===== src/rtl/clock_pkg.sv =====
// Shared definitions for the clock controller: mode encoding, BCD field
// limits and the per-field blank decode.
package clock_pkg;

   typedef enum logic [1:0] {
      MODE_RUN    = 2'd0,
      MODE_SET_HH = 2'd1,
      MODE_SET_MM = 2'd2,
      MODE_SET_SS = 2'd3
   } mode_t;

   localparam logic [7:0] BCD_MAX_HH = 8'h23;
   localparam logic [7:0] BCD_MAX_MS = 8'h59;

   // Blank request for a given mode and blink phase: only the field being
   // edited may blank, and only while the phase bit is 1.
   function automatic logic [2:0] blank_mask(input mode_t m, input logic phase);
      logic [2:0] mask;
      mask = 3'b000;
      case (m)
         MODE_SET_HH: mask = {phase, 2'b00};
         MODE_SET_MM: mask = {1'b0, phase, 1'b0};
         MODE_SET_SS: mask = {2'b00, phase};
         default:     mask = 3'b000;
      endcase
      return mask;
   endfunction

endpackage


===== src/rtl/clock_ctrl_if.sv =====
// Button/level inputs and time/display outputs of the clock controller.
interface clock_ctrl_if;
   import clock_pkg::*;

   logic       mode_p;
   logic       inc_p;
   logic       pause;
   logic [7:0] hh;
   logic [7:0] mm;
   logic [7:0] ss;
   mode_t      mode;
   logic [2:0] blank;
   logic       sec_tick;

   modport master (
      output mode_p, inc_p, pause,
      input  hh, mm, ss, mode, blank, sec_tick
   );

   modport slave (
      input  mode_p, inc_p, pause,
      output hh, mm, ss, mode, blank, sec_tick
   );

endinterface


===== src/rtl/bcd2_counter.sv =====
// Two-digit BCD counter wrapping from max_val to 00. The carry is
// combinational so the next field can advance on the same edge.
module bcd2_counter (
   input  logic       clk,
   input  logic [7:0] max_val,
   input  logic       inc,
   input  logic       clr,
   output logic [7:0] value,
   output logic       carry
);

   // Next BCD value below the wrap point: ones roll 9->0 into the tens digit.
   function automatic logic [7:0] bcd_next(input logic [7:0] v);
      logic [7:0] r;
      if (v[3:0] == 4'd9) r = {v[7:4] + 4'd1, 4'd0};
      else                r = {v[7:4], v[3:0] + 4'd1};
      return r;
   endfunction

   assign carry = inc & (value == max_val);

   // Counter register: clear has priority, then wrap or BCD increment.
   always_ff @(posedge clk) begin
      if (clr)
         value <= 8'h00;
      else if (inc) begin
         if (value == max_val) value <= 8'h00;
         else                  value <= bcd_next(value);
      end
   end

endmodule


===== src/rtl/clock_ctrl.sv =====
// 24-hour BCD clock with RUN / SET_HH / SET_MM / SET_SS modes, a seconds
// prescaler, pause, and a blink generator for the field being edited.
module clock_ctrl
   import clock_pkg::*;
#(
   parameter int CLK_HZ     = 100,
   parameter int BLINK_HALF = 50
) (
   input  logic       clk,
   input  logic       rst,
   clock_ctrl_if.slave bus
);

   localparam int PW = (CLK_HZ > 1) ? $clog2(CLK_HZ) : 1;
   localparam int BW = (BLINK_HALF > 1) ? $clog2(BLINK_HALF) : 1;

   mode_t          state, state_nx;
   logic [PW-1:0]  pre;
   logic [BW-1:0]  blink_cnt, blink_nx;
   logic           phase, phase_nx;
   logic           in_set, sel_hh, sel_mm, sel_ss;
   logic           edit, tick_now;
   logic [7:0]     hh_q, mm_q, ss_q;
   logic           ss_carry, mm_carry;
   logic           hh_carry_unused;   // day rollover has no consumer
   logic [2:0]     blank_q;
   logic           sec_tick_q;

   // Mode state register.
   always_ff @(posedge clk) begin
      if (rst) state <= MODE_RUN;
      else     state <= state_nx;
   end

   // Mode sequencing: one step per mode pulse, cycling back to RUN.
   always_comb begin
      state_nx = state;
      if (bus.mode_p) begin
         case (state)
            MODE_RUN:    state_nx = MODE_SET_HH;
            MODE_SET_HH: state_nx = MODE_SET_MM;
            MODE_SET_MM: state_nx = MODE_SET_SS;
            default:     state_nx = MODE_RUN;
         endcase
      end
   end

   // Mode decode used by the datapath.
   always_comb begin
      in_set = (state != MODE_RUN);
      sel_hh = (state == MODE_SET_HH);
      sel_mm = (state == MODE_SET_MM);
      sel_ss = (state == MODE_SET_SS);
   end

   // A mode pulse in the same cycle swallows the increment; RUN ignores it.
   assign edit     = bus.inc_p & ~bus.mode_p & in_set;
   assign tick_now = ~in_set & ~bus.pause & (pre == PW'(CLK_HZ - 1));

   // Seconds prescaler: frozen by pause, held at zero while editing so the
   // first second after returning to RUN is a full one.
   always_ff @(posedge clk) begin
      if (rst || in_set)
         pre <= '0;
      else if (!bus.pause) begin
         if (pre == PW'(CLK_HZ - 1)) pre <= '0;
         else                        pre <= pre + PW'(1);
      end
   end

   // Blink timing: restart visible on mode change or edit, idle in RUN.
   always_comb begin
      blink_nx = blink_cnt;
      phase_nx = phase;
      if (bus.mode_p || edit || !in_set) begin
         blink_nx = '0;
         phase_nx = 1'b0;
      end else if (blink_cnt == BW'(BLINK_HALF - 1)) begin
         blink_nx = '0;
         phase_nx = ~phase;
      end else begin
         blink_nx = blink_cnt + BW'(1);
      end
   end

   // Blink state plus registered blank and seconds-tick outputs; blank is
   // decoded from next-state values so it lines up with mode and phase.
   always_ff @(posedge clk) begin
      if (rst) begin
         blink_cnt  <= '0;
         phase      <= 1'b0;
         blank_q    <= 3'b000;
         sec_tick_q <= 1'b0;
      end else begin
         blink_cnt  <= blink_nx;
         phase      <= phase_nx;
         blank_q    <= blank_mask(state_nx, phase_nx);
         sec_tick_q <= tick_now;
      end
   end

   // Running carries ripple ss->mm->hh; edits touch one field with no carry.
   bcd2_counter u_ss (
      .clk     (clk),
      .max_val (BCD_MAX_MS),
      .inc     (tick_now | (edit & sel_ss)),
      .clr     (rst),
      .value   (ss_q),
      .carry   (ss_carry)
   );

   bcd2_counter u_mm (
      .clk     (clk),
      .max_val (BCD_MAX_MS),
      .inc     ((tick_now & ss_carry) | (edit & sel_mm)),
      .clr     (rst),
      .value   (mm_q),
      .carry   (mm_carry)
   );

   bcd2_counter u_hh (
      .clk     (clk),
      .max_val (BCD_MAX_HH),
      .inc     ((tick_now & mm_carry) | (edit & sel_hh)),
      .clr     (rst),
      .value   (hh_q),
      .carry   (hh_carry_unused)
   );

   assign bus.hh       = hh_q;
   assign bus.mm       = mm_q;
   assign bus.ss       = ss_q;
   assign bus.mode     = state;
   assign bus.blank    = blank_q;
   assign bus.sec_tick = sec_tick_q;

endmodule


===== src/flat_wrapper.sv =====
// flat-port wrapper written by rule: the top's interface ports become plain ports
module clock_ctrl_flat import clock_pkg::*;
#(
   parameter int CLK_HZ     = 100,
   parameter int BLINK_HALF = 50
)
  (clk, rst, bus_mode_p, bus_inc_p, bus_pause, bus_hh, bus_mm, bus_ss, bus_mode, bus_blank, bus_sec_tick);
  clock_ctrl_if bus_i ();
  input  logic clk;
  input  logic rst;
  input wire logic [$bits(bus_i.mode_p)-1:0] bus_mode_p;
  input wire logic [$bits(bus_i.inc_p)-1:0] bus_inc_p;
  input wire logic [$bits(bus_i.pause)-1:0] bus_pause;
  output wire logic [$bits(bus_i.hh)-1:0] bus_hh;
  output wire logic [$bits(bus_i.mm)-1:0] bus_mm;
  output wire logic [$bits(bus_i.ss)-1:0] bus_ss;
  output wire logic [$bits(bus_i.mode)-1:0] bus_mode;
  output wire logic [$bits(bus_i.blank)-1:0] bus_blank;
  output wire logic [$bits(bus_i.sec_tick)-1:0] bus_sec_tick;
  assign bus_i.mode_p = bus_mode_p;
  assign bus_i.inc_p = bus_inc_p;
  assign bus_i.pause = bus_pause;
  assign bus_hh = bus_i.hh;
  assign bus_mm = bus_i.mm;
  assign bus_ss = bus_i.ss;
  assign bus_mode = bus_i.mode;
  assign bus_blank = bus_i.blank;
  assign bus_sec_tick = bus_i.sec_tick;
  clock_ctrl #(.CLK_HZ(CLK_HZ), .BLINK_HALF(BLINK_HALF)) u_core (.clk(clk), .rst(rst), .bus(bus_i));
endmodule

===== config.mk =====
export PLATFORM = asap7
export DESIGN_NAME = clock_ctrl_flat
export DESIGN_NICKNAME = d
export VERILOG_FILES = /design/src/rtl/clock_pkg.sv /design/src/rtl/clock_ctrl_if.sv /design/src/rtl/bcd2_counter.sv /design/src/rtl/clock_ctrl.sv /design/src/flat_wrapper.sv
export SDC_FILE = /design/constraint.sdc
export NUM_CORES = 1
export LEC_CHECK = 0
export ABC_AREA = 1
export BUFFER_PORTS_ARGS = -buffer_cell BUFx2_ASAP7_75t_R
export CAP_MARGIN = 20
export CORE_ASPECT_RATIO = 1.75
export CORE_MARGIN = 2
export CORE_UTILIZATION = 40
export CORNER = TC
export CTS_CLUSTER_SIZE = 8
export DETAILED_ROUTE_END_ITERATION = 10
export GPL_TIMING_DRIVEN = 1
export PLACE_DENSITY_LB_ADDON = 0.05
export SYNTH_ARGS = -nofsm -noshare
export SYNTH_HDL_FRONTEND = slang
export SYNTH_SLANG_ARGS = --single-unit
export TNS_END_PERCENT = 50

===== constraint.sdc =====
# times in ps, capacitances in fF
create_clock -name clk -period 865 [get_ports clk]
set_clock_uncertainty 20 [all_clocks]
set_input_delay 43.25 -clock clk [delete_from_list [all_inputs] [get_ports clk]]
set_output_delay 43.25 -clock clk [all_outputs]
set_load 1 [all_outputs]

==> flow_summary.yaml, run 1 <==
status:
  status: "complete, no violations"
detailed_routing:
  via_per_inst: 5.515
  wl_per_cell_um: 1.517
  drc_errors: 0
  ant_nets: 0
  dr.first_iter.drc_count: 41
  wl_um: 660
  drtPass1Iterations: 3
  via_count: 2399
die:
  die_area_um2: 190.5
  boundaryPins: 35
  start_util_pct: 41.81
  num_rows: 46
  die_w_um: 11.33
  die_y_um: 16.82
  coreArea_um2: 89.87
global_route:
  grt_max_degree: 22
  track_usage_pct: 4.461
  globalRoute.totalOverflow: 0
  grt_pass1_wl_um: 1099
  first_global_vias: 2412
setup_path:
  cp.arrival_ps: 374
  setup.worst_path.end_class: "flip-flop"
  cp_max_fo: 9
  cp-start-kind: "flip-flop"
  required_ps: 893
  worstSetupPathType: "reg2reg"
  rr_worst_depth: 6
synth:
  synth_top_area_share_pct: 34.15
  yosysSeqAreaShare_pct: 34.15
  synthTopCellsByCount: "INVx1 (45), DFFHQNx1 (44), NAND2x1 (36), NOR2x1 (36), AO21x1 (18)"
  ys_ff_latch: 44
  syn_inst: 305
  post_synth.cell_area_avg_um2: 0.1232
  synth_area_leaders: "DFFHQNx1 (34%), NAND2x1 (8.4%), NOR2x1 (8.4%)"
  synth_cell_types: 32
  synth_area_um2: 37.57
  synth_top_area_cell: "DFFHQNx1"
  synth-main-ff-cell: "DFFHQNx1"
  synth-async-reset-ratio_pct: 0
  syn_nets: 310
  yosysWarnings: 1
  yosysMostFrequentCell: "INVx1"
power:
  peakVddDrop_mv: 0.7160
  p_leak_nw: 38.35
  p_per_area_mw_per_mm2: 2439
  p_switching_mw: 0.02777
  internal_power_mw: 0.07722
  seqPwrFrac_pct: 59.1
  p_comb_share_pct: 7.4
  sw_frac_of_total_pct: 26.44
  clockPowerShare_pct: 33.5
clock_tree:
  cts_hold_buf: 1
  clk_latency_ps: 59
  clk_pin_slew_ps: 27
  cts_buffer_depth: 2
  postCtsResizedCells: 0
  h-tree-depth: 2
  postCtsSetupBuffers: 0
  clkSinkCount: 44
  cts_buffers: 5
  cts_tree: "built"
  cts-root-buf: "BUFx4"
final_layout:
  drive_above_1_share_pct: 28.28
  instances_no_fill: 435
  antenna_cells: 0
  syn_to_final_growth_pct: 14.59
  nNetsFinal: 347
job:
  drv_cap: 0
timing:
  setup_viol: 0
  drv_slew: 0
  hold_viol: 0
  clock.fmax_ghz: 2.897
  maxSlewHeadroom_pct: 64.68
  setup_tns_ps: 0
  finalWorstSetupSlack_ps: 519.8
  period_needed_ps: 345.2
  rsz0062_at_grt: "false"
  tightest_slew_ps: 113.0
  final.period_utilization_pct: 39.90
min_path:
  min-delay-path-class: "in2reg"
  min_path_cells: 3
placement:
  pre_cts_slack_ps: 516.7
  gp_congestion: 0.5297
  hpwlAfterDp_um: 537.8
  placedCellCount: 426
  portBuffers: 34
-- cells in the final DEF (no fill, tap or decap) --
cell      instances
AND2x2           12
AND3x1           16
AND4x1            3
AND4x2            1
AND5x1            1
AO21x1           18
AOI211x1          2
AOI21x1          16
BUFx2            35
BUFx4             5
BUFx4f            1
DFFHQNx1         44
INVx1            45
INVx2             3
INVx3             1
INVx4             1
INVx5             2
INVx8             1
NAND2x1          36
NAND2x2           5
NAND3x1           8
NOR2x1           36
NOR2x2            6
NOR3x1            3
NOR3x2            1
OA211x2           1
OA21x2            6
OAI21x1           9
OR2x2             1
OR3x1             9
OR4x2             2
XNOR2x2           4
XOR2x2            9
-- logic make-up after synthesis --
group / synth area share, %
flip-flops: 34.15
XOR/XNOR: 5.549
AND/OR/NAND/NOR: 37.41
buffers and inverters: 8.071
AO/OA/AOI/OAI: 14.82
-- routing by layer --
metal | part of all wire, % | vias to the layer above | track usage [%] | wire length (µm)
M1 | - | 1038 | - | -
M2 | 35 | 1266 | 7.897 | 229
M3 | 55 | 69 | 10.21 | 363
M4 | 6.4 | 26 | 1.701 | 42
M5 | 3.6 | 0 | 1.566 | 24
M6 | 0 | 0 | 0 | 0
M7 | 0 | - | 0 | 0
-- metrics by stage --
stage	power (mW)	area [µm²]	utilization (%)	hold slack, ps
6_report	0.1050	43.05	47.91	7.071
5_1_grt	0.1083	43.05	47.91	4.185
2_1_floorplan	0.07147	37.57	-	32.37
3_3_place_gp	0.07245	42.18	46.93	46.82
3_5_place_dp	0.07246	42.18	46.93	47.10
4_1_cts	0.1059	43.05	47.91	5.650
-- registers in the layout (all words and copies together), names as in the netlist --
name                 cells
u_core.u_hh.value        8
u_core.bus.sec_tick      1
u_core.u_ss.value        8
u_core.bus.blank         3
u_core.bus.mode          2
u_core.blink_cnt         6
u_core.u_mm.value        8
u_core.pre               7
u_core.phase             1
-- critical path, stage by stage (launching register included) --
cell	delay, ps
DFFHQNx1	97
NAND3x1	45
NOR3x2	26
AOI21x1	41
OAI21x1	50
AO21x1	43
NOR2x2	12
-- final timing paths --
kind / start / to / slack, ps
max reg2reg: u_core.bus.mode[1] / u_core.u_hh.value[1] / 520
min: bus_mode_p / u_core.bus.mode[1] / 7
max: u_core.bus.mode[1] / u_core.u_hh.value[1] / 520
min reg2reg: u_core.u_mm.value[2] / u_core.u_mm.value[2] / 47
-- power groups by stage --
| stage | registers (mW) | clock network (mW) | logic (mW) |
|---|---|---|---|
| after floorplan | 0.0639 | 0 | 0.00755 |
| after global placement | 0.0647 | 0 | 0.00776 |
| after detailed placement | 0.0647 | 0 | 0.00777 |
| after CTS | 0.0621 | 0.0360 | 0.00786 |
| after global routing | 0.0621 | 0.0380 | 0.00819 |
| final | 0.0621 | 0.0352 | 0.00774 |
-- cell type report --
type | count | area (µm²)
Multi-Input combinational cell | 205 | 21.71
Sequential cell | 44 | 12.83
Inverter | 51 | 2.479
Clock inverter | 2 | 0.1750
Tap cell | 92 | 2.683
Timing Repair Buffer | 35 | 2.552
Clock buffer | 6 | 0.6269
Fill cell | 509 | 46.82
Power figures use the tool's default switching activity.
==> run 2: changes to the inputs <==
ABC_AREA = 0   (was 1)
clock period = 330 ps   (was 865 ps; I/O delays follow)
==> run 2 against run 1 <==
  * Via count grew 1.0%
  * Sequential share of layout area increased by 3.2 points
  * Fmax grew 14%
  * Highest routed layer unchanged
  * First-iteration DRC count shrank 54%
  * Sequential cell count stayed put
  * Largest cell class unchanged
  * Register-to-register slack lost 490 ps
  * Combinational power grew to 2.7 times the previous value
==> flow_summary.yaml, run 2 <==
setup_path:
  cpPeakStageDelay_ps: 70
  worstSetupPathType: "reg2reg"
  r2r_setup_slack_ps: 28
  path_cells: "INVx2, AND4x1, AND4x2, AOI22x1, OR5x1, OAI21x1"
  cpLargestDelayFamily: "simple AND/OR/NAND/NOR gates"
  cp-start-kind: "flip-flop"
  required_ps: 356
  critical_path.slowest_cell: "DFFHQNx1"
  setup.worst_path.end_class: "flip-flop"
  cp.arrival_ps: 328
  crit_buf_inv: 1
  cp_max_fo: 7
clock_tree:
  cts_buffers: 5
  clkSinkCount: 44
  clk_latency_ps: 58
  postCtsResizedCells: 0
  cts-root-buf: "BUFx4"
  h-tree-depth: 2
  clk_pin_slew_ps: 26
  cts_tree: "built"
  cts_buffer_depth: 2
die:
  start_util_pct: 41.84
  boundaryPins: 35
  coreArea_um2: 78.37
  num_rows: 43
  die_w_um: 10.84
  die_y_um: 15.98
  die_area_um2: 173.3
timing:
  clock.fmax_ghz: 3.309
  finalWorstSetupSlack_ps: 27.83
  drv_slew: 0
  setup_viol: 0
  final.period_utilization_pct: 91.57
  hold_viol: 0
  period_needed_ps: 302.2
  rsz0062_at_grt: "false"
  maxSlewHeadroom_pct: 76.88
  tightest_slew_ps: 73.99
  setup_tns_ps: 0
detailed_routing:
  wl_m2_um: 239
  wl_m4_um: 26
  dr.first_iter.drc_count: 19
  ant_nets: 0
  m3WireLength_um: 370
  via_count: 2423
  drc_errors: 0
  wl_um: 658
  drtPass1Iterations: 3
  via_per_inst: 6.213
  wl_per_cell_um: 1.687
min_path:
  min-delay-path-class: "in2reg"
global_route:
  track_usage_pct: 4.685
  grt_pass1_wl_um: 1083
  first_global_vias: 2348
  globalRoute.totalOverflow: 0
  grt_max_degree: 24
placement:
  placedCellCount: 374
  portBuffers: 34
  hpwlAfterDp_um: 519.2
  gp_congestion: 0.5436
  pre_cts_slack_ps: 29.23
status:
  status: "complete, no violations"
power:
  power.total_mw: 0.2684
  peakVddDrop_mv: 2.010
  p_per_area_mw_per_mm2: 6896
  p_leak_nw: 36.16
final_layout:
  reg_top3: "u_core.u_hh.value (8), u_core.u_mm.value (8), u_core.u_ss.value (8)"
  nNetsFinal: 308
  instances_no_fill: 390
  antenna_cells: 0
  mostFrequentLayoutCell: "DFFHQNx1"
  final_core_util_pct: 49.67
  final_cell_mix: "DFFHQNx1 (44), BUFx2 (42), INVx1 (30)"
  syn_to_final_growth_pct: 18.72
  drive_above_1_share_pct: 35.86
synth:
  synth_area_um2: 32.79
  synth-main-ff-cell: "DFFHQNx1"
  synth_area_leaders: "DFFHQNx1 (39%), AND3x1 (5.3%), AND4x1 (4.0%)"
  synthTopCellsByCount: "DFFHQNx1 (44), INVx1 (30), AND3x1 (20)"
  yosysMostFrequentCell: "DFFHQNx1"
  syn_inst: 256
  yosysSeqAreaShare_pct: 39.13
  synth_top_area_cell: "DFFHQNx1"
  synth_cell_types: 34
  synth-async-reset-ratio_pct: 0
  synth_top_area_share_pct: 39.13
  ys_ff_latch: 44
  post_synth.cell_area_avg_um2: 0.1281
  syn_nets: 261
  yosysWarnings: 1
job:
  drv_cap: 0
## run 2: through the flow
stage / hold WS (ps) / area (µm²)
2_1_floorplan: 8.494 / 32.79
3_3_place_gp: 35.06 / 37.62
3_5_place_dp: 34.65 / 37.62
4_1_cts: 0.7328 / 38.93
5_1_grt: 0.1486 / 38.93
6_report: 1.078 / 38.93
## run 2: path summary, 6_finish.rpt
check	start	to	cells after the start
setup reg to reg	u_core.pre[5]	u_core.u_mm.value[7]	6
setup / recovery	u_core.pre[5]	u_core.u_mm.value[7]	6
hold / removal	bus_pause	u_core.pre[0]	4
hold reg to reg	u_core.blink_cnt[4]	u_core.blink_cnt[4]	2
## run 2: area by class of cell
cell class	instances	area, µm²
clock buffer	5	0.5103
clock inverter	3	0.2187
tap	86	2.508
sequential	44	12.83
fill	456	39.44
multi-input combinational	164	17.29
timing repair buffer	48	3.587
inverter	40	1.983
## run 2: what timing repair did
action | 4_1_cts | 5_1_grt
setup buffers | 0 | 0
hold buffers | 8 | 0
hold endpoints to repair | 16 | 0
## run 2: routing by layer
metal  part of all wire [%]  global-route usage (%)
M2                       36                   8.373
M3                       56                   10.91
M4                      4.0                   1.445
M5                      3.3                   1.738
M6                        0                       0
M7                        0                       0
## run 2: worst min-delay path, delay by kind of cell
family | cells | cell delay, ps
XOR/XNOR | 1 | 28
AND/OR/NAND/NOR | 1 | 16
buffers and inverters | 2 | 35
## run 2: kinds of logic (layout without fill, tap and decap cells)
logic type,count (synthesis),after routing,synth area share [%]
compound gates,48,48,16.59
xor+xnor,12,12,5.914
buf+inv,48,96,8.137
flops,44,44,39.13
simple gates,104,104,30.24
## run 2: where the power goes
part	internal, mW	leakage (nW)	switching, mW
clock	0.0313	0.827	0.0543
combinational	0.00965	25.7	0.0112
sequential	0.159	9.64	0.00273
==> run 3: changes to the inputs <==
clock period = 369 ps   (was 330 ps; I/O delays follow)
==> run 3 against run 2 <==
  * Global-route usage barely moved
  * Sequential cell count did not move
  * Clock power decreased by 4.1%
  * Sequential power shrank 10%
  * Die area stayed put
  * Fmax is 0.54% lower
  * Critical path depth unchanged
  * First-iteration DRC count grew to 2.8 times the previous value
  * Design area shrank 0.90%
  * Sequential share of layout area up 0.30 points
  * Worst setup slack improved by 37 ps
  * Non-clock buffer count down 5
  * Largest cell class unchanged
==> flow_summary.yaml, run 3 (same netlist as run 2, synthesis figures left out) <==
status:
  status: "complete, no violations"
power:
  p_per_area_mw_per_mm2: 6338
  p_leak_nw: 35.44
  peakVddDrop_mv: 1.849
setup_path:
  critical_path.slowest_cell: "DFFHQNx1"
  worstSetupPathType: "reg2reg"
  crit_path_frequent_cell: "AND4x1"
  crit_buf_inv: 1
  required_ps: 405
  cp-start-kind: "flip-flop"
  cp.arrival_ps: 340
  cp_max_fo: 7
  setup.worst_path.end_class: "flip-flop"
  cpLargestDelayFamily: "simple AND/OR/NAND/NOR gates"
  path_cells: "INVx5, AND4x1, AND4x1, AOI22x1, OR3x1, AO33x2"
  cpPeakStageDelay_ps: 89
timing:
  drv_slew: 0
  clock.fmax_ghz: 3.292
  finalWorstSetupSlack_ps: 65.21
  hold_viol: 0
  whs_ps: 2.804
  tightest_slew_ps: 90.04
  period_needed_ps: 303.8
  setup_tns_ps: 0
  maxSlewHeadroom_pct: 71.86
  final.period_utilization_pct: 82.33
  rsz0062_at_grt: "false"
  setup_viol: 0
global_route:
  track_usage_pct: 4.696
  grt_max_degree: 24
  globalRoute.totalOverflow: 0
  first_global_vias: 2306
  grt_pass1_wl_um: 1084
clock_tree:
  cts_buffer_depth: 2
  clkSinkCount: 44
  cts_tree: "built"
  cts-root-buf: "BUFx4"
  clk_latency_ps: 58
  cts_buffers: 5
  h-tree-depth: 2
  clk_pin_slew_ps: 27
  postCtsSetupBuffers: 0
final_layout:
  reg_top3: "u_core.u_hh.value (8), u_core.u_mm.value (8), u_core.u_ss.value (8)"
  drive_above_1_share_pct: 34.78
  mostFrequentLayoutCell: "DFFHQNx1"
  n_fill_cell: 438
  instances_no_fill: 385
  syn_to_final_growth_pct: 17.65
  antenna_cells: 0
  final_cell_mix: "DFFHQNx1 (44), BUFx2 (41), INVx1 (30)"
  nNetsFinal: 303
  fin_area_um2: 38.58
min_path:
  min-delay-path-class: "in2reg"
die:
  die_area_um2: 173.3
  die_y_um: 15.98
  boundaryPins: 35
  coreArea_um2: 78.37
  start_util_pct: 41.84
  num_rows: 43
  die_w_um: 10.84
placement:
  gp_congestion: 0.5388
  post_dp_cell_area_um2: 37.27
  hpwlAfterDp_um: 502.5
  portBuffers: 34
  placedCellCount: 370
  pre_cts_slack_ps: 67.49
detailed_routing:
  via_per_inst: 6.281
  via_count: 2418
  dr.first_iter.drc_count: 54
  drtPass1Iterations: 2
  wl_per_cell_um: 1.709
  drc_errors: 0
  wl_um: 658
  ant_nets: 0
job:
  drv_cap: 0
## run 3: cell types whose count changed in the layout (fill, tap and decap cells not counted), sizes merged
cell,previous run,this run
BUF,53,49
INV,43,42
## run 3: final timing paths
check        cells after the start                  from  slack (ps)                    to
min                              4             bus_pause           3         u_core.pre[0]
min reg2reg                      2   u_core.blink_cnt[4]          48   u_core.blink_cnt[4]
max                              6  u_core.u_mm.value[4]          65  u_core.u_hh.value[2]
max reg2reg                      6  u_core.u_mm.value[4]          65  u_core.u_hh.value[2]
## run 3: layout make-up
type                            instances  area (µm²)  share of cell area (%)
Timing Repair Buffer                   43       3.164                   8.201
Inverter                               40       1.983                   5.140
Tap cell                               86       2.508                   6.500
Multi-Input combinational cell        164       17.29                   44.82
Sequential cell                        44       12.83                   33.26
Clock inverter                          2      0.1750                  0.4535
Clock buffer                            6      0.6269                   1.625
## run 3: power breakdown
| group | total [mW] | internal (mW) | switching [mW] |
|---|---|---|---|
| sequential | 0.145 | 0.142 | 0.00287 |
| clock | 0.0821 | 0.0324 | 0.0496 |
| combinational | 0.0172 | 0.00783 | 0.00939 |
| total | 0.244 | 0.183 | 0.0619 |
## run 3: per-layer routing
| metal | wire [µm] | GRT usage [%] | vias up |
|---|---|---|---|
| M6 | 0 | 0 | 0 |
| M2 | 237 | 9.002 | 1313 |
| M4 | 36 | 1.422 | 27 |
| M7 | 0 | 0 | - |
| M5 | 20 | 1.715 | 0 |
| M3 | 364 | 10.45 | 104 |
| M1 | - | - | 974 |
## run 3: through the flow
step | utilization [%] | total power, mW
3_3_place_gp | 47.55 | 0.1678
3_5_place_dp | 47.55 | 0.1676
5_1_grt | 49.23 | 0.2529
4_1_cts | 49.23 | 0.2472
2_1_floorplan | - | 0.1643
6_report | 49.23 | 0.2445
## run 3: repair_timing
item | 4_1_cts | 5_1_grt
hold buffers | 7 | 0
gates resized for setup | 0 | 0
hold endpoints to repair | 16 | 0
## run 3: worst register-to-register path, delay by kind of cell (launching register included)
kind / cells / stage delay [ps]
compound gates: 2 / 66
buf+inv: 1 / 18
flops: 1 / 89
simple gates: 3 / 109
